<file path="config.mk">
export PLATFORM = ihp-sg13g2
export DESIGN_NAME = cmd_queue
export DESIGN_NICKNAME = d
export VERILOG_FILES = /design/src/rtl/cmd_queue_pkg.sv /design/src/rtl/cmdq_rr_arb.sv /design/src/rtl/cmd_queue.sv
export SDC_FILE = /design/constraint.sdc
export NUM_CORES = 1
export LEC_CHECK = 0
export CAP_MARGIN = 5
export CORE_MARGIN = 20
export CORE_UTILIZATION = 40
export CTS_CLUSTER_DIAMETER = 120
export DETAILED_ROUTE_END_ITERATION = 16
export DONT_BUFFER_PORTS = 1
export PLACE_DENSITY = 0.54
export SLEW_MARGIN = 10
export SYNTH_ARGS = -nofsm -noshare
export SYNTH_HDL_FRONTEND = slang
export SYNTH_HIERARCHICAL = 1
export SYNTH_SLANG_ARGS = --single-unit
</file>
<file path="constraint.sdc">
create_clock -name i_clk -period 4.73 [get_ports i_clk]
set_input_delay 0.7095 -clock i_clk [delete_from_list [all_inputs] [get_ports i_clk]]
set_output_delay 0.7095 -clock i_clk [all_outputs]
set_load 0.02 [all_outputs]
</file>
<file path="src/rtl/cmd_queue_pkg.sv">
// Shared types and defaults for the command queue and its round-robin arbiter.
// cmd_t is the native command word; CMD_W defaults to its width.
package cmd_queue_pkg;

  typedef struct packed {
    logic [2:0] opcode;
    logic [4:0] operand;
  } cmd_t;

  localparam int CMDQ_DEPTH_DFLT = 16;
  localparam int CMDQ_NCH_DFLT   = 2;

  // Index width that stays legal for a single-channel build.
  function automatic int cmdq_idx_w(input int n);
    return (n > 1) ? $clog2(n) : 1;
  endfunction

endpackage

</file>
<file path="src/rtl/cmdq_rr_arb.sv">
// Round-robin grant among NCH requesters; search starts one past the last grant.
// Channel 0 has first priority out of reset.
module cmdq_rr_arb
  import cmd_queue_pkg::*;
#(
  parameter int NCH = CMDQ_NCH_DFLT,
  localparam int IDX_W = cmdq_idx_w(NCH)
) (
  input  logic             i_clk,
  input  logic             i_rstn,
  input  logic [NCH-1:0]   i_req,
  input  logic             i_en,
  output logic [NCH-1:0]   o_gnt,
  output logic [IDX_W-1:0] o_gnt_idx,
  output logic             o_gnt_vld
);

  logic [IDX_W-1:0] r_start;

  always_comb begin
    int c;
    o_gnt     = '0;
    o_gnt_idx = '0;
    o_gnt_vld = 1'b0;
    c         = 0;
    for (int k = 0; k < NCH; k++) begin
      c = int'(r_start) + k;
      if (c >= NCH) c = c - NCH;
      if (i_en && !o_gnt_vld && i_req[c]) begin
        o_gnt[c]  = 1'b1;
        o_gnt_idx = IDX_W'(c);
        o_gnt_vld = 1'b1;
      end
    end
  end

  // A grant always completes a push, so the pointer moves on every grant.
  always_ff @(posedge i_clk or negedge i_rstn) begin
    if (!i_rstn) begin
      r_start <= '0;
    end else if (o_gnt_vld) begin
      r_start <= (o_gnt_idx == IDX_W'(NCH - 1)) ? '0 : o_gnt_idx + 1'b1;
    end
  end

endmodule

</file>
<file path="src/rtl/cmd_queue.sv">
// Multi-producer command FIFO with round-robin push arbitration and a registered
// show-ahead head. Define CMD_QUEUE_STATS_EN to build the push/pop/high-water counters.
module cmd_queue
  import cmd_queue_pkg::*;
#(
  parameter int CMD_W = $bits(cmd_t),
  parameter int DEPTH = CMDQ_DEPTH_DFLT,
  parameter int NCH   = CMDQ_NCH_DFLT
) (
  input  logic                       i_clk,
  input  logic                       i_rstn,
  input  logic [NCH-1:0]             i_push_valid,
  input  logic [NCH*CMD_W-1:0]       i_push_cmd,
  output logic [NCH-1:0]             o_push_ready,
  input  logic                       i_flush,
  output logic [CMD_W-1:0]           queue_cmd,
  output logic                       queue_empty,
  input  logic                       issuer_rd_queue,
  output logic [$clog2(DEPTH+1)-1:0] o_count,
  output logic                       o_underflow,
  output logic                       o_idle,
  output logic [31:0]                o_push_cnt,
  output logic [31:0]                o_pop_cnt,
  output logic [31:0]                o_max_level
);

  localparam int AW    = $clog2(DEPTH);
  localparam int PTR_W = AW + 1;
  localparam int CNT_W = $clog2(DEPTH + 1);
  localparam int IDX_W = cmdq_idx_w(NCH);

  logic [CMD_W-1:0] r_mem [DEPTH];
  logic [PTR_W-1:0] r_wr_ptr;
  logic [PTR_W-1:0] r_rd_ptr;
  logic [CNT_W-1:0] r_count;
  logic [CMD_W-1:0] r_queue_cmd;
  logic             r_underflow;

  logic             w_full;
  logic             w_empty;
  logic             w_push;
  logic             w_pop;
  logic [IDX_W-1:0] w_gnt_idx;
  logic [CMD_W-1:0] w_push_data;
  logic [PTR_W-1:0] w_rd_ptr_nxt;
  logic [AW-1:0]    w_wr_idx;
  logic [AW-1:0]    w_rd_nxt_idx;
  logic [CNT_W-1:0] w_count_nxt;

  assign w_full  = (r_wr_ptr[AW-1:0] == r_rd_ptr[AW-1:0]) && (r_wr_ptr[AW] != r_rd_ptr[AW]);
  assign w_empty = (r_wr_ptr == r_rd_ptr);

  cmdq_rr_arb #(.NCH(NCH)) u_arb (
    .i_clk     (i_clk),
    .i_rstn    (i_rstn),
    .i_req     (i_push_valid),
    .i_en      (!w_full && !i_flush),
    .o_gnt     (o_push_ready),
    .o_gnt_idx (w_gnt_idx),
    .o_gnt_vld (w_push)
  );

  assign w_push_data  = i_push_cmd[w_gnt_idx*CMD_W +: CMD_W];
  assign w_pop        = issuer_rd_queue && !w_empty && !i_flush;
  assign w_rd_ptr_nxt = r_rd_ptr + PTR_W'(w_pop);
  assign w_wr_idx     = r_wr_ptr[AW-1:0];
  assign w_rd_nxt_idx = w_rd_ptr_nxt[AW-1:0];

  always_comb begin
    w_count_nxt = r_count;
    case ({w_push, w_pop})
      2'b10:   w_count_nxt = r_count + 1'b1;
      2'b01:   w_count_nxt = r_count - 1'b1;
      default: w_count_nxt = r_count;
    endcase
  end

  always_ff @(posedge i_clk) begin
    if (w_push) r_mem[w_wr_idx] <= w_push_data;
  end

  // Head register bypasses the array when the new head is the word being written.
  always_ff @(posedge i_clk or negedge i_rstn) begin
    if (!i_rstn) begin
      r_wr_ptr    <= '0;
      r_rd_ptr    <= '0;
      r_count     <= '0;
      r_queue_cmd <= '0;
      r_underflow <= 1'b0;
    end else if (i_flush) begin
      r_wr_ptr <= '0;
      r_rd_ptr <= '0;
      r_count  <= '0;
    end else begin
      r_wr_ptr <= r_wr_ptr + PTR_W'(w_push);
      r_rd_ptr <= w_rd_ptr_nxt;
      r_count  <= w_count_nxt;
      if (w_count_nxt != '0) begin
        r_queue_cmd <= (w_push && (w_wr_idx == w_rd_nxt_idx)) ? w_push_data : r_mem[w_rd_nxt_idx];
      end
      if (issuer_rd_queue && w_empty) r_underflow <= 1'b1;
    end
  end

  assign queue_cmd   = r_queue_cmd;
  assign queue_empty = w_empty;
  assign o_count     = r_count;
  assign o_underflow = r_underflow;
  assign o_idle      = w_empty && !(|i_push_valid);

`ifdef CMD_QUEUE_STATS_EN
  logic [31:0] r_push_cnt;
  logic [31:0] r_pop_cnt;
  logic [31:0] r_max_level;

  always_ff @(posedge i_clk or negedge i_rstn) begin
    if (!i_rstn) begin
      r_push_cnt  <= '0;
      r_pop_cnt   <= '0;
      r_max_level <= '0;
    end else begin
      if (w_push && (r_push_cnt != '1)) r_push_cnt <= r_push_cnt + 1'b1;
      if (w_pop && (r_pop_cnt != '1))   r_pop_cnt  <= r_pop_cnt + 1'b1;
      if (32'(w_count_nxt) > r_max_level) r_max_level <= 32'(w_count_nxt);
    end
  end

  assign o_push_cnt  = r_push_cnt;
  assign o_pop_cnt   = r_pop_cnt;
  assign o_max_level = r_max_level;
`else
  assign o_push_cnt  = '0;
  assign o_pop_cnt   = '0;
  assign o_max_level = '0;
`endif

endmodule

</file>
==> impl_metrics.ini, run 1 <==
[run_status]
run_status = finished with violations
violations = max-fanout violations

[timing]
worstMarginPinSlew_ns = 0.5568
setup_slack_ns = 1.856
period_minus_slack_ns = 2.874
share_of_the_clock_period_used_by_the_worst_path_pct = 60.75
max_freq_mhz = 348.0
number_of_max_slew_violations_in_the_final_report = 0
max_fanout_violation_count = 1
hold_violations = 0
relSlewSlack_pct = 77.79
finalSetupViolations = 0
setup-tns-final_ns = 0
rsz0062_at_grt = no
timing.clock.skew_ns = 0.01014

[floorplanning]
dieWidth_um = 235.7
core_area_um2 = 37660
pin_count = 136
num_tap_cells = 0
fp.dieArea_um2 = 55530
initial_core_util_pct = 40.66
chipHeight_um = 235.7
rows = 51

[placement]
place_ws_ns = 1.873
gpl.final_weighted_congestion = 0.4841
numPortBuffers = 0
place.detailed.hpwl_um = 26340

[worst_setup_path]
critical_path.slowest_cell = sg13g2_dfrbpq_1
path_cells = xor2_1, nor4_2, buf_1, a21oi_1, o21ai_1, inv_1, nor4_1, and2_1, o21ai_1, nand3_1, a21oi_1, nor4_2, buf_1, buf_1, a22oi_1, a221oi_1
critical-path-max-stage-delay_ns = 0.27
critPathLaunchType = register
cpMostUsedCell = sg13g2_buf_1
worstPathMaxFanout = 8
timing.setup.critical_path_class = register to register
cp_data_required_time_ns = 4.96
critical_path_arrival_ns = 3.11
number_of_buffer_and_inverter_instances_along_the_worst_setup_path = 4
crit_path_end_kind = register
critical-path-top-delay-family = simple AND/OR/NAND/NOR gates

[route]
vias_per_cell = 5.686
postRouteAntennaNets = 0
drt_drc_violations_left = 0
wl_um = 33410
detailroute.via_count = 6687
detailedRoute.firstPassIterationCount = 4
avgRoutedWirePerCell_um = 28.41
detailedRoute.firstIterationViolations = 308

[pwr]
power.static_leakage_nw = 1319
combPwrFrac_pct = 14.6
power.internal_w = 0.003211
power-per-cell-area_nw_per_um2 = 232.5
clkPwrFrac_pct = 35.5
power.share.switching_pct = 22.18
switching_power_w = 0.0009158
seqPwrFrac_pct = 49.9
irDropWorstVdd_v = 0.003294

[synth]
ys_warnings = 4
yosys_most_used_dff = sg13g2_dfrbpq_1
library_cell_with_the_highest_instance_count_after_synthesis = sg13g2_a21oi_1
syn_inst = 988
synthTopCellsByCount = sg13g2_a21oi_1, sg13g2_nor2_1, sg13g2_buf_1
syn_area_um2 = 15310
portion_of_synthesized_cell_area_occupied_by_the_leading_cell_type_pct = 48.95
synth_largest_area_cell = sg13g2_dfrbpq_1
ys_ff_latch = 153
syn-mean-instance-area_um2 = 15.50
post_synth_main_area_contributors = sg13g2_dfrbpq_1, sg13g2_a21oi_1, sg13g2_nor2_1
synth_unique_cells = 34
synth-seq-area-share_pct = 48.95

[clocking]
clk_pin_slew_ns = 0.03
cts_hold_buf = 0
cts_tree = built
cts.htree.levels = 5
post_cts.repair.setup_buffers = 0
root_buffer = sg13g2_buf_8
post_cts.resized_instances = 0
clk_path_buf_depth = 3
cts-buffers-inserted = 49
clkLatencyLatePin_ns = 0.37
numClockSinks = 153

[global_routing]
grt_pass1_vias = 6916
grt.total_usage_pct = 7.971
maximum_number_of_pins_on_one_net_before_global_route_repair = 26
antenna_found_initial = 0
grt_overflow_total = 0
grt_first_pass_wirelength_um = 49520

[cells_and_area]
flow.area_growth_from_synthesis_pct = 15.98
proportion_of_layout_cells_with_a_drive_suffix_above_1_pct = 4.592
n_antenna_cell = 0
num-nets-final = 1193

[hold_path]
timing.hold.worst.class = register to register

[flow_run]
max_cap_viol_count = 0
cells by family after synthesis:
group	share of synthesized area, %
mux	7.110
simple gates	16.37
flops	48.95
compound gates	15.19
xor+xnor	1.612
other cells	0.09480
buf+inv	10.68
tightest hold or removal path, delay by kind of cell, from the launching register on:
| family | cells | cell delay [ns] |
|---|---|---|
| and+or+nand+nor | 1 | 0.06 |
| AOI/OAI and AO/OA | 1 | 0.03 |
| DFF | 1 | 0.17 |
placed cells by master (no fill, tap or decap), drive strengths merged:
master  count
a221oi     10
inv        75
a21oi     174
nor2      169
or4         3
nand3b      1
a22oi      16
or2         3
mux2       18
xor2        9
tielo      96
nor4        7
buf       126
nor3       20
o21ai      27
nand2      29
tiehi     128
mux4       20
dfrbpq    153
nand3      17
and2       13
nand4       7
nand2b     13
or3         4
a21o       14
nor2b       9
xnor2       8
and3        7
stage by stage:
step	area [um^2]	utilization [%]	instances	power, W	hold slack (ns)
finish	17760	47.16	1176	0.004128	0.2994
global route	17760	47.16	1176	0.004289	0.3128
CTS	17760	47.16	1176	0.004140	0.3016
detailed placement	16220	43.06	1120	0.002671	0.2918
global placement	16220	43.06	1120	0.002668	0.2901
floorplan	16920	-	1210	0.002529	0.2704
flip-flops by register name (all words and copies together) (netlist names):
name	flops
o_underflow	1
r_rd_ptr	5
o_count	5
r_wr_ptr	5
u_arb/r_start	1
queue_cmd	8
r_mem	128
final cells by class:
cell class / instances / area (um^2)
clock buffers: 49 / 1504
clock inverters: 7 / 38.10
fillers: 2278 / 19900
inverters: 68 / 370.1
multi-input cells: 598 / 6167
flip-flops and latches: 153 / 7495
tie cells: 224 / 1626
repair buffers: 77 / 558.8
path summary, 6_finish.rpt:
| kind | to | start | depth (start not counted) | slack, ns |
|---|---|---|---|---|
| min | r_mem[8][0] | r_mem[8][0] | 2 | 0.30 |
| min reg2reg | r_mem[8][0] | r_mem[8][0] | 2 | 0.30 |
| max | queue_cmd[0] | r_wr_ptr[0] | 16 | 1.86 |
| min in group asynchronous | u_arb/r_start | i_rstn | 0 | 0.44 |
| max reg2reg | queue_cmd[0] | r_wr_ptr[0] | 16 | 1.86 |
| max in group asynchronous | queue_cmd[4] | i_rstn | 0 | 4.26 |
power groups by stage:
stage | sequential, W | clock [W] | combinational [W]
after floorplan | 0.00204 | 0 | 0.000491
after global placement | 0.00208 | 0 | 0.000591
after detailed placement | 0.00208 | 0 | 0.000593
after CTS | 0.00206 | 0.00148 | 0.000597
after global routing | 0.00208 | 0.00155 | 0.000665
final | 0.00206 | 0.00147 | 0.000603
per-layer routing:
layer | up-vias | GRT usage (%) | share of wire (%) | wire length, um
Metal4 | 0 | 0.2929 | 3.8 | 1272
Metal5 | - | 0 | 0 | 0
Metal1 | 3510 | - | - | -
Metal2 | 3058 | 17.94 | 47 | 15790
Metal3 | 119 | 14.05 | 49 | 16340
No activity file was read; power rests on OpenSTA's default activity.
==> run 2: changes to the inputs <==
--- a/config.mk
+++ b/config.mk
@@ -11,7 +11,7 @@
 export CTS_CLUSTER_DIAMETER = 120
 export DETAILED_ROUTE_END_ITERATION = 16
 export DONT_BUFFER_PORTS = 1
-export PLACE_DENSITY = 0.54
+export PLACE_DENSITY = 0.56
 export SLEW_MARGIN = 10
 export SYNTH_ARGS = -nofsm -noshare
 export SYNTH_HDL_FRONTEND = slang
==> constraint.sdc (replaced) <==
create_clock -name i_clk -period 2.6 [get_ports i_clk]
set_input_delay 0.39 -clock i_clk [delete_from_list [all_inputs] [get_ports i_clk]]
set_output_delay 0.39 -clock i_clk [all_outputs]
set_load 0.02 [all_outputs]
==> run 2 against run 1 <==
Against the previous run:
- the flow still finishes with violations (max-fanout violations)
- via count rose by 1.3%
- final cell count rose by 2.1%
- clock skew rose by 0.0046 ns
- sequential share of layout area fell by 0.59 points
- setup slack got worse by 1.7 ns
- clock-buffer cell count did not move
- total power rose by 84%
- die area did not move
- flip-flop and latch count did not move
- combinational power rose by 94%
- utilization rose by 0.67 points
- worst hold slack got worse by 0.22 ns
- critical endpoint is now queue_cmd[3]
==> impl_metrics.ini, run 2 (same netlist as run 1, synthesis figures left out) <==
[cells_and_area]
flip_flop_count_of_the_largest_register_all_copies_and_words_added = 128
num-nets-final = 1218
largest-register = r_mem
layoutNonFillerInstCount = 1201
fillCellCount = 2238
proportion_of_layout_cells_with_a_drive_suffix_above_1_pct = 5.579
n_antenna_cell = 0
layout.cells.most_common_list = sg13g2_a21oi_1, sg13g2_nor2_1, sg13g2_dfrbpq_1, sg13g2_tiehi, sg13g2_tielo
final_core_utilization_pct = 47.82
most_common_cell_after_layout_fill_and_taps_aside = sg13g2_a21oi_1
flow.area_growth_from_synthesis_pct = 17.63
layout.cell_area.non_filler_um2 = 18010

[worst_setup_path]
crit_path_end_kind = register
timing.setup.critical_path_class = register to register
cp_data_required_time_ns = 2.84
path_cells = xor2_1, nor4_2, buf_1, buf_1, a21oi_1, nor2_1, buf_8, buf_1, mux4_1, a22oi_1, nor2_1, a221oi_1
critical-path-max-stage-delay_ns = 0.36
critical_path.slowest_cell = sg13g2_mux4_1
cpMostUsedCell = sg13g2_buf_1
critical_path_arrival_ns = 2.68
critPathLaunchType = register
timing.rr.start = r_wr_ptr[0]
reg2reg_slack_ns = 0.16
crit-reg2reg-capture = queue_cmd[3]
worstPathMaxFanout = 8
reg2regPathDepth = 12

[placement]
place_ws_ns = 0.1039
gpl.final_weighted_congestion = 0.4820
place_area_um2 = 16430
numPortBuffers = 0
place.detailed.hpwl_um = 26190
placed_cells = 1142

[timing]
setup_slack_ns = 0.1558
rsz0062_at_grt = no
max_freq_mhz = 409.1
number_of_max_slew_violations_in_the_final_report = 0
setup-tns-final_ns = 0
timing.clock.skew_ns = 0.01473
finalSetupViolations = 0
relSlewSlack_pct = 79.29
period_minus_slack_ns = 2.444
hold_violations = 0
worstMarginPinSlew_ns = 0.5192
max_fanout_violation_count = 1
share_of_the_clock_period_used_by_the_worst_path_pct = 94.01

[run_status]
run_status = finished with violations
violations = max-fanout violations

[pwr]
power.internal_w = 0.005885
seqPwrFrac_pct = 49.4
switching_power_w = 0.001697
combPwrFrac_pct = 15.4
power-per-cell-area_nw_per_um2 = 421.0
power.share.switching_pct = 22.37
irDropWorstVdd_v = 0.007559
clkPwrFrac_pct = 35.3
power.static_leakage_nw = 1311

[global_routing]
antenna_found_initial = 0
maximum_number_of_pins_on_one_net_before_global_route_repair = 26
grt.total_usage_pct = 7.885
grt_pass1_vias = 7008
grt_first_pass_wirelength_um = 49640
grt_overflow_total = 0

[floorplanning]
rows = 51
pin_count = 136
initial_core_util_pct = 40.66
fp.dieArea_um2 = 55530
num_tap_cells = 0
core_area_um2 = 37660
chipHeight_um = 235.7
dieWidth_um = 235.7

[route]
vias_per_cell = 5.643
avgRoutedWirePerCell_um = 27.53
drt_drc_violations_left = 0
detailedRoute.firstIterationViolations = 356
postRouteAntennaNets = 0
detailedRoute.firstPassIterationCount = 4
wl_um = 33070
detailroute.via_count = 6777

[flow_run]
max_cap_viol_count = 0

[hold_path]
timing.hold.worst.class = input port to register
worst_hold_path.endpoint = r_wr_ptr[3]
hold_path_depth = 1
hold_start = i_flush

[clocking]
clk_pin_slew_ns = 0.03
numClockSinks = 153
cts_hold_buf = 0
cts.htree.levels = 5
clk_path_buf_depth = 3
root_buffer = sg13g2_buf_8
cts-buffers-inserted = 49
clkLatencyLatePin_ns = 0.38
cts_tree = built
## run 2: changes by cell type in the layout (fill, tap and decap cells not counted), sizes merged
cell,before,now
buf,126,151
## run 2: cell type report
cell class / instances / area [um^2] / share of cell area (%)
repair buffers: 102 / 805.6 / 4.473
clock inverters: 7 / 38.10 / 0.2115
tie cells: 224 / 1626 / 9.026
clock buffers: 49 / 1504 / 8.351
flip-flops and latches: 153 / 7495 / 41.61
multi-input cells: 598 / 6173 / 34.27
inverters: 68 / 370.1 / 2.055
## run 2: per-stage QoR
stage | hold slack (ns) | total power (W)
3_5_place_dp | 0.2935 | 0.004907
6_report | 0.07659 | 0.007583
5_1_grt | 0.07166 | 0.007870
2_1_floorplan | 0.2704 | 0.004602
4_1_cts | 0.05904 | 0.007579
3_3_place_gp | 0.2903 | 0.004893
## run 2: worst max-delay path, delay by kind of cell, from the launching register on
kind	cells	cell delay, ns
XOR/XNOR	1	0.16
AND/OR/NAND/NOR	3	0.37
multiplexers	1	0.36
AO/OA/AOI/OAI	3	0.35
buffers and inverters	4	0.79
flip-flops	1	0.27
## run 2: per-layer routing
metal,global-route usage [%],vias up,routed length [um]
Metal2,18.26,3123,16390
Metal5,0,-,0
Metal4,0.2533,0,716
Metal3,13.52,102,15960
Metal1,-,3552,-
## run 2: power groups by stage
stage	logic, W	registers, W	clock network, W
6_report	0.00117	0.00374	0.00267
5_1_grt	0.00129	0.00377	0.00281
4_1_cts	0.00113	0.00375	0.00270
3_5_place_dp	0.00113	0.00378	0
3_3_place_gp	0.00112	0.00377	0
2_1_floorplan	0.000893	0.00371	0
## run 2: timing repair
| item | CTS | global route |
|---|---|---|
| setup buffers | 0 | 3 |
| endpoints found under the setup margin | 0 | 10 |
| hold endpoints to repair | 0 | 0 |
| resized for setup | 0 | 1 |
## run 2: worst max-delay path by stage
stage | end | from | slack [ns] | cells past startpoint
3_5_place_dp | queue_cmd[3] | r_wr_ptr[0] | 0.10 | 14
3_3_place_gp | r_mem[12][6] | r_wr_ptr[0] | 0.15 | 11
6_report | queue_cmd[3] | r_wr_ptr[0] | 0.16 | 12
4_1_cts | queue_cmd[3] | r_wr_ptr[0] | 0.11 | 14
2_1_floorplan | queue_cmd[0] | r_wr_ptr[2] | 0.16 | 16
5_1_grt | queue_cmd[6] | r_wr_ptr[0] | 0.01 | 15
==> run 3: changes to the inputs <==
--- a/config.mk
+++ b/config.mk
@@ -11,9 +11,9 @@
 export CTS_CLUSTER_DIAMETER = 120
 export DETAILED_ROUTE_END_ITERATION = 16
 export DONT_BUFFER_PORTS = 1
+export MAX_ROUTING_LAYER = Metal4
 export PLACE_DENSITY = 0.56
 export SLEW_MARGIN = 10
 export SYNTH_ARGS = -nofsm -noshare
 export SYNTH_HDL_FRONTEND = slang
-export SYNTH_HIERARCHICAL = 1
 export SYNTH_SLANG_ARGS = --single-unit
==> run 3 against run 2 <==
Against the previous run:
- critical endpoint is now queue_cmd[6]
- first-iteration DRC count is 16% lower
- largest power group unchanged
- largest cell class unchanged
- the flow still finishes with violations (max-fanout violations)
- global-route usage is 1.9 points higher
- design area is 1.4% lower
- total power is 8.6% lower
- worst hold slack worse by 0.0075 ns
- clock skew is 0.0086 ns lower
- sequential share of layout area is 0.59 points higher
- non-clock buffer count is 19 lower
==> impl_metrics.ini, run 3 <==
[run_status]
run_status = finished with violations
violations = max-fanout violations

[clocking]
cts_hold_buf = 0
numClockSinks = 153
cts_tree = built
cts-buffers-inserted = 49
clk_path_buf_depth = 3
post_cts.repair.setup_buffers = 0
post_cts.resized_instances = 0
cts.htree.levels = 5
clk_pin_slew_ns = 0.03
clkLatencyLatePin_ns = 0.37
root_buffer = sg13g2_buf_8

[timing]
number_of_max_slew_violations_in_the_final_report = 0
setup-tns-final_ns = 0
period_minus_slack_ns = 2.314
share_of_the_clock_period_used_by_the_worst_path_pct = 89.00
rsz0062_at_grt = no
finalSetupViolations = 0
relSlewSlack_pct = 77.77
max_fanout_violation_count = 1
worstMarginPinSlew_ns = 0.5573
max_freq_mhz = 432.1
timing.clock.skew_ns = 0.006153
hold_violations = 0

[route]
vias_per_cell = 5.424
drt_drc_violations_left = 0
detailedRoute.firstPassIterationCount = 4
avgRoutedWirePerCell_um = 25.91
detailedRoute.firstIterationViolations = 300
postRouteAntennaNets = 0
detailroute.via_count = 6270
wl_um = 29950

[cells_and_area]
flip_flop_count_of_the_largest_register_all_copies_and_words_added = 128
layout.cell_area.non_filler_um2 = 17760
num-nets-final = 1173
flow.area_growth_from_synthesis_pct = 14.05
most_common_cell_after_layout_fill_and_taps_aside = sg13g2_dfrbpq_1
n_antenna_cell = 0
proportion_of_layout_cells_with_a_drive_suffix_above_1_pct = 6.747
largest-register = r_mem
layout.cells.most_common_list = sg13g2_dfrbpq_1, sg13g2_tiehi, sg13g2_nor2_1, sg13g2_inv_1, sg13g2_a21oi_1

[placement]
place_area_um2 = 16220
place.detailed.hpwl_um = 23240
gpl.final_weighted_congestion = 0.5606
numPortBuffers = 0

[hold_path]
timing.hold.worst.class = input port to register

[floorplanning]
core_area_um2 = 37940
fp.dieArea_um2 = 56320
num_tap_cells = 0
initial_core_util_pct = 41.05
rows = 51
chipHeight_um = 237.3
dieWidth_um = 237.3
pin_count = 136

[synth]
syn-mean-instance-area_um2 = 16.07
ys_warnings = 1
library_cell_with_the_highest_instance_count_after_synthesis = sg13g2_dfrbpq_1
ys_ff_latch = 153
syn_inst = 969
portion_of_synthesized_cell_area_occupied_by_the_leading_cell_type_pct = 48.13
post_synth_main_area_contributors = sg13g2_dfrbpq_1, sg13g2_mux4_1, sg13g2_a21oi_1
syn_area_um2 = 15570
synth_largest_area_cell = sg13g2_dfrbpq_1
synth-seq-area-share_pct = 48.13
synthTopCellsByCount = sg13g2_dfrbpq_1, sg13g2_buf_1, sg13g2_nor2_1
synth_unique_cells = 37
yosys_most_used_dff = sg13g2_dfrbpq_1

[worst_setup_path]
critPathLaunchType = register
timing.setup.critical_path_class = register to register
reg2reg_slack_ns = 0.29
critical_path_arrival_ns = 2.56
crit_path_end_kind = register
cp_data_required_time_ns = 2.85
worstPathMaxFanout = 8

[flow_run]
max_cap_viol_count = 0

[pwr]
seqPwrFrac_pct = 50.9
power.share.switching_pct = 20.38
combPwrFrac_pct = 10.8
power-per-cell-area_nw_per_um2 = 390.3
power.total_w = 0.006931
switching_power_w = 0.001412
irDropWorstVdd_v = 0.007344
power.static_leakage_nw = 1350
clkPwrFrac_pct = 38.3
power.internal_w = 0.005518

[global_routing]
maximum_number_of_pins_on_one_net_before_global_route_repair = 26
grt.total_usage_pct = 9.750
grt_pass1_vias = 6545
antenna_found_initial = 0
grt_first_pass_wirelength_um = 45210
grt_overflow_total = 0
## run 3: changes by cell type in the layout (fill, tap and decap cells not counted), moves of 10 or more
cell	previous run	this run
sg13g2_a22oi_1	16	26
sg13g2_a21oi_1	172	113
sg13g2_mux4_1	20	30
sg13g2_o21ai_1	27	42
sg13g2_nor2_1	169	119
sg13g2_buf_1	90	76
sg13g2_inv_1	75	114
sg13g2_nand2_1	29	57
## run 3: logic make-up after synthesis
kind of cell / share of synthesized area (%)
other: 0.09321
AND/OR/NAND/NOR: 14.40
flip-flops: 48.13
buffers and inverters: 13.96
multiplexers: 9.216
AO/OA/AOI/OAI: 12.52
XOR/XNOR: 1.678
## run 3: critical path, cell delays in order, from the launching register on
cell and delay, ns:
sg13g2_dfrbpq_1 0.28, sg13g2_xnor2_1 0.21, sg13g2_and4_1 0.32, sg13g2_a21oi_2 0.11
sg13g2_buf_1 0.16, sg13g2_xnor2_1 0.47, sg13g2_mux4_1 0.25, sg13g2_a22oi_1 0.14
sg13g2_nand3_1 0.17, sg13g2_a21oi_1 0.09
## run 3: worst paths after layout
check / start / endpoint / depth (start not counted)
worst max-delay path: r_rd_ptr[3] / queue_cmd[6] / 9
worst min-delay path: i_flush / r_rd_ptr[1] / 1
worst max register to register: r_rd_ptr[3] / queue_cmd[6] / 9
worst min register to register: r_mem[5][4] / r_mem[5][4] / 2
max in group asynchronous: i_rstn / queue_cmd[2] / 0
min in group asynchronous: i_rstn / o_count[1] / 0
## run 3: through the flow
| stage | worst slack [ns] | hold slack (ns) | util [%] | cells |
|---|---|---|---|---|
| after floorplan | 0.8168 | 0.2622 | - | 1191 |
| after global placement | 0.3765 | 0.2708 | 42.75 | 1100 |
| after detailed placement | 0.3109 | 0.2767 | 42.75 | 1100 |
| after CTS | 0.2952 | 0.05687 | 46.81 | 1156 |
| after global routing | 0.08486 | 0.04128 | 46.81 | 1156 |
| final | 0.2859 | 0.06909 | 46.81 | 1156 |
## run 3: layout make-up
type	count	area, um^2
Fill cell	2261	20180
Sequential cell	153	7495
Multi-Input combinational cell	533	5890
Tie cell	224	1626
Clock buffer	49	1504
Timing Repair Buffer	83	626.0
Inverter	107	582.4
Clock inverter	7	38.10
## run 3: metal layers
metal   track usage, %  vias to the layer above  routed length, um
Metal3           11.84                      109              13780
Metal1               -                     3409                  -
Metal2           16.74                     2752              15540
Metal4          0.1091                        0                627
Metal5               -                        -                  0
## run 3: power by group through the flow
stage          Sequential (W)  Combinational (W)  Clock (W)
2_1_floorplan         0.00350           0.000654          0
3_3_place_gp          0.00355           0.000732          0
3_5_place_dp          0.00355           0.000737          0
4_1_cts               0.00353           0.000741    0.00269
5_1_grt               0.00355           0.000837    0.00280
6_report              0.00353           0.000750    0.00266
